`config.mk`:
```
export PLATFORM = ihp-sg13g2
export DESIGN_NAME = frac_expand_flat
export DESIGN_NICKNAME = d
export VERILOG_FILES = /design/src/rtl/frac_expand_if.sv /design/src/rtl/frac_expand.sv /design/src/flat_wrapper.sv
export SDC_FILE = /design/constraint.sdc
export NUM_CORES = 1
export LEC_CHECK = 0
export ABC_AREA = 0
export BUFFER_PORTS_ARGS = -buffer_cell sg13g2_buf_2
export CORE_AREA = 18 18 81 84
export DETAILED_ROUTE_END_ITERATION = 10
export DIE_AREA = 0 0 99 102
export PLACE_DENSITY = 0.8
export SETUP_SLACK_MARGIN = 0.05
export SKIP_LAST_GASP = 1
export SYNTH_ARGS = -nofsm -noshare
export SYNTH_HDL_FRONTEND = slang
export SYNTH_SLANG_ARGS = --single-unit
```
`constraint.sdc`:
```
create_clock -name clk -period 2.3 [get_ports clk]
set_clock_uncertainty 0.05 [all_clocks]
set_input_delay 0.23 -clock clk [delete_from_list [all_inputs] [get_ports clk]]
set_output_delay 0.23 -clock clk [all_outputs]
set_load 0.01 [all_outputs]
```
`src/rtl/frac_expand_if.sv`:
```
// Handshake bundle for the fraction expander.
// The upstream side drives num_i/den_i and the downstream side drains sixteenths_o/err_o.
// The "slave" modport is the expander's view of the bundle.
// The "master" modport is the view of whoever feeds and drains it.
interface frac_expand_if #(
  parameter int W = 5
);
  logic         in_valid;
  logic         in_ready;
  logic [W-1:0] num_i;
  logic [W-1:0] den_i;
  logic         out_valid;
  logic         out_ready;
  logic [W-1:0] sixteenths_o;
  logic         err_o;

  modport slave (
    input  in_valid, num_i, den_i, out_ready,
    output in_ready, out_valid, sixteenths_o, err_o
  );

  modport master (
    output in_valid, num_i, den_i, out_ready,
    input  in_ready, out_valid, sixteenths_o, err_o
  );
endinterface

```
`src/rtl/frac_expand.sv`:
```
// frac_expand: re-expands a reduced fraction num/den (den a power of two) to a
// numerator over 2^(W-1). The numerator is shifted left once per cycle until
// the denominator reaches 2^(W-1). Illegal inputs complete immediately with err_o set.
module frac_expand #(
  parameter int W = 5
) (
  input  logic          clk,
  input  logic          rst,
  frac_expand_if.slave  bus
);

  typedef enum logic [1:0] {IDLE, SHIFT, DONE} state_t;

  localparam logic [W-1:0] ONE = W'(1);
  localparam logic [W-1:0] TOP = W'(W - 1);

  state_t       state;
  logic [W-1:0] acc;
  logic [W-1:0] cnt;

  logic [W-1:0] den_idx;
  logic [W-1:0] k_calc;
  logic         den_onehot;
  logic         in_err;

  // Decode the incoming denominator: bit position, shift count, and legality.
  always_comb begin
    den_idx = '0;
    for (int i = 0; i < W; i++) begin
      if (bus.den_i[i]) den_idx = W'(i);
    end
    k_calc     = TOP - den_idx;
    den_onehot = (bus.den_i != '0) && ((bus.den_i & (bus.den_i - ONE)) == '0);
    in_err     = !den_onehot || (bus.num_i > bus.den_i);
  end

  // Control FSM with registered handshake and result outputs.
  always_ff @(posedge clk) begin
    if (rst) begin
      state            <= IDLE;
      acc              <= '0;
      cnt              <= '0;
      bus.in_ready     <= 1'b1;
      bus.out_valid    <= 1'b0;
      bus.sixteenths_o <= '0;
      bus.err_o        <= 1'b0;
    end else begin
      case (state)
        IDLE: begin
          if (bus.in_valid && bus.in_ready) begin
            bus.in_ready <= 1'b0;
            bus.err_o    <= in_err;
            if (in_err) begin
              acc              <= '0;
              cnt              <= '0;
              bus.sixteenths_o <= '0;
              bus.out_valid    <= 1'b1;
              state            <= DONE;
            end else if (k_calc == '0) begin
              acc              <= bus.num_i;
              cnt              <= '0;
              bus.sixteenths_o <= bus.num_i;
              bus.out_valid    <= 1'b1;
              state            <= DONE;
            end else begin
              acc   <= bus.num_i;
              cnt   <= k_calc;
              state <= SHIFT;
            end
          end
        end
        SHIFT: begin
          acc <= acc << 1;
          cnt <= cnt - ONE;
          if (cnt == ONE) begin
            bus.sixteenths_o <= acc << 1;
            bus.out_valid    <= 1'b1;
            state            <= DONE;
          end
        end
        DONE: begin
          if (bus.out_valid && bus.out_ready) begin
            bus.out_valid <= 1'b0;
            bus.in_ready  <= 1'b1;
            state         <= IDLE;
          end
        end
        default: begin
          state <= IDLE;
        end
      endcase
    end
  end

endmodule

```
`src/flat_wrapper.sv`:
```
// flat-port wrapper written by rule: the top's interface ports become plain ports
module frac_expand_flat 
#(
  parameter int W = 5
)
  (clk, rst, bus_in_valid, bus_num_i, bus_den_i, bus_out_ready, bus_in_ready, bus_out_valid, bus_sixteenths_o, bus_err_o);
  frac_expand_if #(.W(W)) bus_i ();
  input  logic clk;
  input  logic rst;
  input wire logic [$bits(bus_i.in_valid)-1:0] bus_in_valid;
  input wire logic [$bits(bus_i.num_i)-1:0] bus_num_i;
  input wire logic [$bits(bus_i.den_i)-1:0] bus_den_i;
  input wire logic [$bits(bus_i.out_ready)-1:0] bus_out_ready;
  output wire logic [$bits(bus_i.in_ready)-1:0] bus_in_ready;
  output wire logic [$bits(bus_i.out_valid)-1:0] bus_out_valid;
  output wire logic [$bits(bus_i.sixteenths_o)-1:0] bus_sixteenths_o;
  output wire logic [$bits(bus_i.err_o)-1:0] bus_err_o;
  assign bus_i.in_valid = bus_in_valid;
  assign bus_i.num_i = bus_num_i;
  assign bus_i.den_i = bus_den_i;
  assign bus_i.out_ready = bus_out_ready;
  assign bus_in_ready = bus_i.in_ready;
  assign bus_out_valid = bus_i.out_valid;
  assign bus_sixteenths_o = bus_i.sixteenths_o;
  assign bus_err_o = bus_i.err_o;
  frac_expand #(.W(W)) u_core (.clk(clk), .rst(rst), .bus(bus_i));
endmodule
```
==> results of run 1 <==
==> registers in the layout (all words and copies together) (netlist names) <==
name,count
u_core.bus.out_valid,1
u_core.bus.sixteenths_o,5
u_core.state,2
u_core.acc,4
u_core.bus.in_ready,1
u_core.cnt,5
u_core.bus.err_o,1
==> how the worst max path moves through the flow <==
stage / slack, ns / start / end
global route: 0.78 / u_core.bus.in_ready / u_core.bus.sixteenths_o[2]
floorplan: 1.04 / bus_den_i[2] / u_core.bus.sixteenths_o[1]
detailed placement: 0.80 / bus_den_i[3] / u_core.bus.sixteenths_o[2]
finish: 0.91 / u_core.bus.in_ready / u_core.bus.sixteenths_o[2]
CTS: 0.93 / u_core.bus.in_ready / u_core.bus.sixteenths_o[2]
global placement: 0.83 / bus_den_i[1] / u_core.bus.sixteenths_o[2]
==> report_power, final <==
group | switching [mW] | internal, mW | total [mW]
clock | 0.0705 | 0.0445 | 0.115
sequential | 0.00940 | 0.470 | 0.479
combinational | 0.0648 | 0.0430 | 0.108
total | 0.145 | 0.558 | 0.702
==> worst max-delay path: cells and delay by family, from the launching register on <==
| family | cells | cell delay (ns) |
|---|---|---|
| flip-flops | 1 | 0.22 |
| AO/OA/AOI/OAI | 1 | 0.18 |
| AND/OR/NAND/NOR | 4 | 0.65 |
| buffers and inverters | 1 | 0.16 |
==> through the flow <==
step,power (mW),setup slack (ns)
6_report,0.702,0.910
5_1_grt,0.732,0.782
4_1_cts,0.704,0.932
3_5_place_dp,0.594,0.800
3_3_place_gp,0.590,0.827
2_1_floorplan,0.554,1.04
==> synthesized netlist by cell type <==
cell type	number	share of area (%)
a21o_1	1	0.61
nor3_2	1	0.78
tiehi	1	0.35
nor4_2	1	1.0
a221oi_1	1	0.70
a22oi_1	2	1.0
inv_1	8	2.1
nor4_1	10	5.2
nor2_1	9	3.1
nand3_1	6	2.6
or4_2	1	0.78
nand2b_1	2	0.87
or2_1	2	0.87
nor2b_1	9	3.9
nand2_1	13	4.5
buf_1	4	1.4
dfrbpq_1	19	45
nor3_1	9	3.9
or4_1	2	1.4
a21oi_1	20	8.7
nand4_1	2	1.0
o21ai_1	14	6.1
and2_1	6	2.6
mux2_1	2	1.7
==> final cells by class <==
cell class,instances,share of cell area (%)
repair buffers,26,9.20
clock buffers,5,1.84
inverters,8,1.77
tie cells,19,5.59
clock inverters,1,0.221
flip-flops and latches,19,37.7
multi-input cells,113,43.6
==> layer usage <==
| layer | vias up | global-route usage [%] | part of all wire [%] |
|---|---|---|---|
| Metal1 | 607 | - | - |
| Metal3 | 33 | 8.84 | 45 |
| Metal5 | - | 0 | 0 |
| Metal4 | 0 | 0.329 | 3.9 |
| Metal2 | 522 | 14.2 | 51 |
==> cells in the final DEF, fill, tap and decap left out <==
master     n
mux2_1     2
nor3_2     1
nor2_1     9
nand3_1    6
or4_1      2
buf_1      5
and2_1     6
nand2_1   13
a21o_1     1
nor4_1    10
tiehi     19
inv_1      9
or4_2      1
a221oi_1   1
nand2b_1   2
a22oi_1    2
or2_1      2
dfrbpq_1  19
nor2b_1    9
nor4_2     1
o21ai_1   14
buf_2     26
nand4_1    2
a21oi_1   20
nor3_1     9
==> logic make-up (layout without fill, tap and decap cells) <==
group                  Yosys count  count (layout)  synth area share [%]
muxes                            2               2                  1.74
DFF                             19              19                  44.6
AOI/OAI and AO/OA               38              38                  17.1
and+or+nand+nor                 73              73                  32.7
buffers and inverters           12              40                  3.48
other                            1              19                 0.348
==> impl_metrics.yaml, run 1 <==
layout:
  drive_above_1_share_pct: 15.2
  area_delta_synth_final_pct: 18.2
  design_area_mm2: 0.00247
  fin_cells: 191
  nFillCells: 236
  regArea_um2: 931
  antenna_cells: 0
  fin_nets: 206
  multi_input_area_mm2: 0.00108
  fin_util_pct: 61.5
die:
  rows: 17
  core_mm2: 0.00401
  io_pins: 22
  die-area_mm2: 0.0101
  die_h_um: 102
  initial_core_util_pct: 52.0
  nWellTaps: 0
  die_x_um: 99
sta:
  drv_slew: 0
  setup_viol: 0
  max_freq_mhz: 719
  slew-limit-headroom_pct: 81.9
  hold_slack_ns: 0.140
  finalHoldViolCount: 0
  period_minus_slack_ns: 1.39
  tightestPinTransition_ns: 0.453
  rsz0062_at_grt: "no"
  finalSetupTns_ns: 0
  min_period_over_period_pct: 60.4
  drv_fanout: 0
power_and_ir_drop:
  p_per_area_mw_per_mm2: 285
  ir_worst_vdd_v: 0.00193
  p_leak_nw: 102
worst_setup_path:
  cp_max_fo: 6
  cp.arrival_ns: 1.41
  reg2reg_depth: 6
  path_cells: "a21oi_1 -> nor2_1 -> buf_1 -> nand2_1 -> nor4_1 -> nor3_1"
  critPathSlowestCell: "nor2_1"
  end_kind: "register"
  r2r_setup_slack_ns: 0.91
  required_ns: 2.32
  r2r_start: "u_core.bus.in_ready"
  cp-start-kind: "register"
  cpPeakStageDelay_ns: 0.23
  reg2reg_to: "u_core.bus.sixteenths_o[2]"
  worstSetupPathType: "register to register"
worst_hold_path:
  min_path_cells: 2
  min_from: "rst"
  hold_path_class: "input pin to register"
  hold_end: "u_core.bus.err_o"
drt:
  wl_metal2_um: 2010
  vias_per_cell: 6.08
  metal4RoutedLength_um: 152
  wl_metal3_um: 1780
  ant_nets: 0
  dr.pass1.iters: 4
  drc_errors: 0
  wirelength_um: 3940
  drt-initial-drc-count: 66
  wl_per_cell_um: 20.6
  vias: 1162
synth:
  synth_area_mm2: 0.00209
  synth.avg_cell_area_um2: 14.4
  yosysWarnings: 1
  synth.distinct_cells: 24
  ys_seq_area_share_pct: 44.6
  synthCells: 145
  ys_ff_latch: 19
clock_network:
  cts_buffers: 5
  postCtsResizedCells: 0
  clk_latency_ns: 0.20
  cts_setup_buffers: 0
  root_buffer: "buf_2"
  clkTransAtPathRegs_ns: 0.06
  cts_tree: "built"
  cts_sinks: 19
  ctsLongestPathBuffers: 2
  htreeDepth: 2
  cts-hold-fix-buffers: 0
grt:
  grt_max_degree: 9
  grt_pass1_wl_um: 6340
  antenna_found_initial: 0
  grt_overflow: 0
  grt_pass1_vias: 1091
  global_route.usage.total_pct: 5.69
place:
  placed_area_mm2: 0.00241
  io_buffer_count: 21
  dp_hpwl_um: 3190
  dpl.cell_count: 185
  gp_congestion: 0.475
run_status:
  outcome: "finished, final reports clean"
job:
  maxCapViolations: 0
(Power assumes the default switching activity.)
==> run 2, diff against run 1 <==
- CORE_AREA: 18 18 81 84 -> unset
- CORE_UTILIZATION: unset -> 50
- DIE_AREA: 0 0 99 102 -> unset
- PLACE_DENSITY: 0.8 -> 0.78
- clock period: 2.3 -> 1.2 ns (I/O delays scaled with it)
==> impl_metrics.yaml, run 2 (same netlist as run 1, synthesis figures left out) <==
power_and_ir_drop:
  pwr-share-clk_pct: 15.6
  seqPwrFrac_pct: 64.9
  p_sw_mw: 0.310
  ir_worst_vdd_v: 0.00499
  pwr-share-comb_pct: 19.5
  p_per_area_mw_per_mm2: 496
  p_leak_nw: 78.2
  p_sw_share_pct: 21.8
  p_int_mw: 1.11
  p_total_mw: 1.42
die:
  nWellTaps: 0
  io_pins: 22
  die-area_mm2: 0.00992
  die_x_um: 99.6
  core_mm2: 0.00389
  initial_core_util_pct: 53.6
  rows: 16
  die_h_um: 99.6
worst_setup_path:
  cp-start-kind: "input pin"
  cp-startpoint: "bus_den_i[2]"
  path_cells: "buf_2 -> nor2b_1 -> or4_1 -> o21ai_1 -> buf_2 -> nor4_2 -> buf_2 -> nor4_2 -> nor3_2"
  end_kind: "register"
  required_ns: 1.21
  crit_top_cell: "buf_2"
  path_delay_family: "simple AND/OR/NAND/NOR gates"
  worst-path-stages: 9
  critPathSlowestCell: "or4_1"
  cp_max_fo: 6
  endpoint: "u_core.bus.sixteenths_o[3]"
  cpPeakStageDelay_ns: 0.21
  critPathBufInv: 3
  r2r_start: "u_core.cnt[1]"
  worstSetupPathType: "input pin to register"
  cp.arrival_ns: 1.21
  r2r_setup_slack_ns: 0.02
  reg2reg_to: "u_core.bus.sixteenths_o[4]"
  reg2reg_depth: 6
layout:
  final_cell_mix: "buf_2, buf_1, tiehi, dfrbpq_1, a21oi_1"
  antenna_cells: 0
  fin_nets: 235
  area_delta_synth_final_pct: 37.3
  reg_top3: "u_core.bus.sixteenths_o: 5 flops, u_core.cnt: 5 flops, u_core.acc: 4 flops"
  drive_above_1_share_pct: 27.7
  nFillCells: 185
  mostFrequentLayoutCell: "buf_2"
sta:
  period_minus_slack_ns: 1.20
  max_freq_mhz: 831
  timing.final.ws_setup_ns: -0.00378
  setup_viol: 1
  slew-limit-headroom_pct: 87.4
  tightestPinTransition_ns: 0.315
  drv_slew: 0
  drv_fanout: 0
  rsz0062_at_grt: "yes"
  hold_slack_ns: 0.0233
  finalHoldViolCount: 0
  min_period_over_period_pct: 100
drt:
  drc_errors: 0
  vias: 1241
  vias_per_cell: 5.64
  wirelength_um: 4540
  wl_per_cell_um: 20.6
  dr.pass1.iters: 4
  ant_nets: 0
  drt-initial-drc-count: 138
clock_network:
  cts_sinks: 19
  clk_latency_ns: 0.19
  cts-hold-fix-buffers: 0
  root_buffer: "buf_2"
  clkTransAtPathRegs_ns: 0.06
  ctsLongestPathBuffers: 2
  cts_tree: "built"
  htreeDepth: 2
  cts_buffers: 5
grt:
  use_metal3_pct: 9.20
  grt_pass1_vias: 1259
  global_route.usage.total_pct: 6.87
  metal4_usage_pct: 0
  top_usage_layer: "Metal2"
  grt_overflow: 0
  use_metal2_pct: 19.6
  grt_max_degree: 9
  grt_pass1_wl_um: 7470
  antenna_found_initial: 0
worst_hold_path:
  min_path_cells: 2
  hold_path_class: "input pin to register"
place:
  dp_hpwl_um: 3410
  gp_congestion: 0.448
  io_buffer_count: 21
job:
  maxCapViolations: 0
run_status:
  outcome: "finished with violations"
  violations: "setup timing"
-- run 2: cell types whose count changed in the layout (fill, tap and decap cells not counted), moves of 3 or more --
cell,delta
a21oi_2,+5
dfrbpq_2,+3
buf_2,+4
nor3_2,+3
nor4_2,+7
a21oi_1,-5
buf_1,+23
nor4_1,-7
dfrbpq_1,-3
nor3_1,-3
-- run 2: layout make-up --
cell class / instances / area [µm²] / area share, %
sequential: 19 / 936 / 32.7
clock buffer: 5 / 45.4 / 1.58
timing repair buffer: 55 / 468 / 16.3
clock inverter: 1 / 5.44 / 0.190
inverter: 8 / 45.4 / 1.58
multi-input combinational: 113 / 1230 / 42.8
tie: 19 / 138 / 4.81
-- run 2: layer usage --
metal	vias up	routed length [µm]
Metal5	-	0
Metal4	0	273
Metal3	52	1650
Metal2	523	2620
Metal1	666	-
-- run 2: timing repair --
| item | in CTS | in global routing |
|---|---|---|
| gates cloned | 0 | 0 |
| setup buffers | 4 | 2 |
| pin swaps | 11 | 8 |
| resized for setup | 17 | 11 |
| setup endpoints to repair | 4 | 13 |
-- run 2: metrics by stage --
step / util [%] / instance area [µm²] / instances / worst slack (ns) / setup TNS (ns)
after floorplan: - / 2220 / 163 / 0.0506 / 0
after CTS: 71.5 / 2780 / 218 / 0.0528 / 0
final: 73.6 / 2860 / 220 / -0.00378 / -0.00378
after global placement: 66.7 / 2590 / 208 / -0.0997 / -0.848
after detailed placement: 66.7 / 2590 / 208 / -0.152 / -1.39
after global routing: 73.6 / 2860 / 220 / -0.0557 / -0.196
-- run 2: worst min-delay path by stage --
stage | endpoint | slack, ns | startpoint
after floorplan | u_core.acc[0] | 0.18 | bus_num_i[0]
after global placement | u_core.state[1] | 0.22 | rst
after detailed placement | u_core.bus.out_valid | 0.22 | rst
after CTS | u_core.bus.out_valid | 0.02 | rst
after global routing | u_core.bus.out_valid | 0.005 | rst
final | u_core.bus.out_valid | 0.02 | rst
-- run 2: power groups by stage --
stage | Sequential (mW) | Combinational, mW | Clock [mW]
5_1_grt | 0.924 | 0.308 | 0.249
3_3_place_gp | 0.932 | 0.224 | 0
4_1_cts | 0.920 | 0.252 | 0.227
2_1_floorplan | 0.932 | 0.131 | 0
6_report | 0.922 | 0.277 | 0.222
3_5_place_dp | 0.932 | 0.229 | 0
==> run 3, diff against run 2 <==
- ABC_AREA: 0 -> 1
- CORE_UTILIZATION: 50 -> 51
- PLACE_DENSITY: 0.78 -> 0.79
==> impl_metrics.yaml, run 3 <==
run_status:
  outcome: "finished, final reports clean"
sta:
  period_minus_slack_ns: 1.09
  finalHoldViolCount: 0
  rsz0062_at_grt: "yes"
  tightestPinTransition_ns: 0.166
  setup_viol: 0
  max_freq_mhz: 916
  drv_slew: 0
  slew-limit-headroom_pct: 93.4
  min_period_over_period_pct: 91.0
  finalSetupTns_ns: 0
  drv_fanout: 0
drt:
  wirelength_um: 4050
  drt-initial-drc-count: 85
  wl_per_cell_um: 18.2
  vias: 1142
  drc_errors: 0
  dr.pass1.iters: 4
  metal4RoutedLength_um: 128
  maxUsedRoutingLayer: "Metal4"
  ant_nets: 0
  vias_per_cell: 5.14
  wl_metal2_um: 2470
  wl_metal3_um: 1450
place:
  dp_hpwl_um: 3200
  io_buffer_count: 21
  gp_congestion: 0.446
  placed_area_mm2: 0.00255
  dpl.cell_count: 211
clock_network:
  cts-hold-fix-buffers: 0
  clk_latency_ns: 0.20
  cts_sinks: 19
  cts_tree: "built"
  root_buffer: "buf_2"
  clkTransAtPathRegs_ns: 0.06
  htreeDepth: 2
  cts_buffers: 5
  ctsLongestPathBuffers: 2
layout:
  multi_input_area_mm2: 0.00108
  fin_util_pct: 68.0
  fin_cells: 222
  fin_nets: 237
  reg_top3: "u_core.bus.sixteenths_o: 5 flops, u_core.cnt: 5 flops, u_core.acc: 4 flops"
  antenna_cells: 0
  nFillCells: 194
  final_cell_mix: "buf_2, nand2_1, a21oi_1, inv_1, tiehi"
  regArea_um2: 934
  design_area_mm2: 0.00267
  area_delta_synth_final_pct: 22.3
  mostFrequentLayoutCell: "buf_2"
  drive_above_1_share_pct: 27.0
worst_setup_path:
  cp-start-kind: "register"
  cp.arrival_ns: 1.11
  required_ns: 1.22
  end_kind: "register"
  cp_max_fo: 5
  reg2reg_depth: 11
  worstSetupPathType: "register to register"
grt:
  grt_max_degree: 9
  grt_overflow: 0
  antenna_found_initial: 0
  grt_pass1_wl_um: 6540
  grt_pass1_vias: 1115
  global_route.usage.total_pct: 6.12
die:
  die_x_um: 100
  io_pins: 22
  die-area_mm2: 0.0101
  core_mm2: 0.00392
  initial_core_util_pct: 55.6
  rows: 16
  die_h_um: 100
  nWellTaps: 0
synth:
  yosysTopAreaCell: "dfrbpq_1"
  yosysWarnings: 1
  synth.avg_cell_area_um2: 13.2
  synthTopCellsByArea: "dfrbpq_1, a21oi_1, nand2_1, nor2_1, o21ai_1"
  synth_most_common_cell: "nand2_1"
  yosys-top-cells-count: "nand2_1, a21oi_1, inv_1"
  synth_area_mm2: 0.00218
  ys_ff_latch: 19
  synth_flop_cell: "dfrbpq_1"
  synthCells: 165
  yosysTopAreaCellShare_pct: 42.7
  synth.distinct_cells: 24
  ys_seq_area_share_pct: 42.7
worst_hold_path:
  min_path_cells: 2
  hold_path_class: "input pin to register"
power_and_ir_drop:
  p_leak_nw: 92.3
  p_per_area_mw_per_mm2: 596
  p_total_mw: 1.59
  ir_worst_vdd_v: 0.00441
job:
  maxCapViolations: 0
-- run 3: path summary, 6_finish.rpt --
kind	from	end	slack, ns
worst max register to register	u_core.cnt[0]	u_core.bus.sixteenths_o[1]	0.11
worst min-delay path	rst	u_core.acc[0]	0.06
worst max-delay path	u_core.cnt[0]	u_core.bus.sixteenths_o[1]	0.11
worst min register to register	u_core.cnt[4]	u_core.cnt[4]	0.26
-- run 3: cell type report --
type	instances	share of cell area [%]
clock buffer	5	1.70
multi-input combinational	119	40.4
inverter	23	5.17
sequential	19	35.1
clock inverter	1	0.204
tie	19	5.17
timing repair buffer	36	12.3
-- run 3: where the power goes --
part	switching (mW)	internal, mW	total [mW]
combinational	0.217	0.161	0.378
sequential	0.0324	0.961	0.993
clock	0.133	0.0852	0.218
-- run 3: kinds of logic (layout without fill, tap and decap cells) --
kind of cell	after synthesis	in the layout	share of synthesized area, %
AND/OR/NAND/NOR	82	82	32.4
AO/OA/AOI/OAI	35	35	15.0
buffers and inverters	26	65	8.24
flip-flops	19	19	42.7
XOR/XNOR	2	2	1.33
other	1	19	0.333
-- run 3: metal layers --
layer,global-route usage [%],vias to the layer above
Metal3,7.80,24
Metal4,0.398,0
Metal1,-,636
Metal2,17.6,482
Metal5,0,-
-- run 3: repair_timing --
action                     4_1_cts  5_1_grt
setup buffers                    2        3
gates resized for setup          1        8
setup endpoints to repair        5        6
gates cloned                     0        0
pin swaps                        1        3
-- run 3: metrics by stage --
stage               hold WS, ns  setup WS (ns)
floorplan                 0.120          0.200
global placement          0.242         0.0654
detailed placement        0.248        0.00531
CTS                      0.0558         0.0969
global route             0.0522        0.00245
finish                   0.0593          0.108
-- run 3: worst max-delay path, stage by stage, from the launching register on --
cell and delay [ns]:
dfrbpq_1 0.21, inv_2 0.04, nor2_2 0.06, nand3_1 0.12
nand2_2 0.06, inv_2 0.03, nor2_2 0.07, nand2_2 0.10
buf_1 0.09, nand2_1 0.03, nand2_1 0.04, nor2_1 0.06
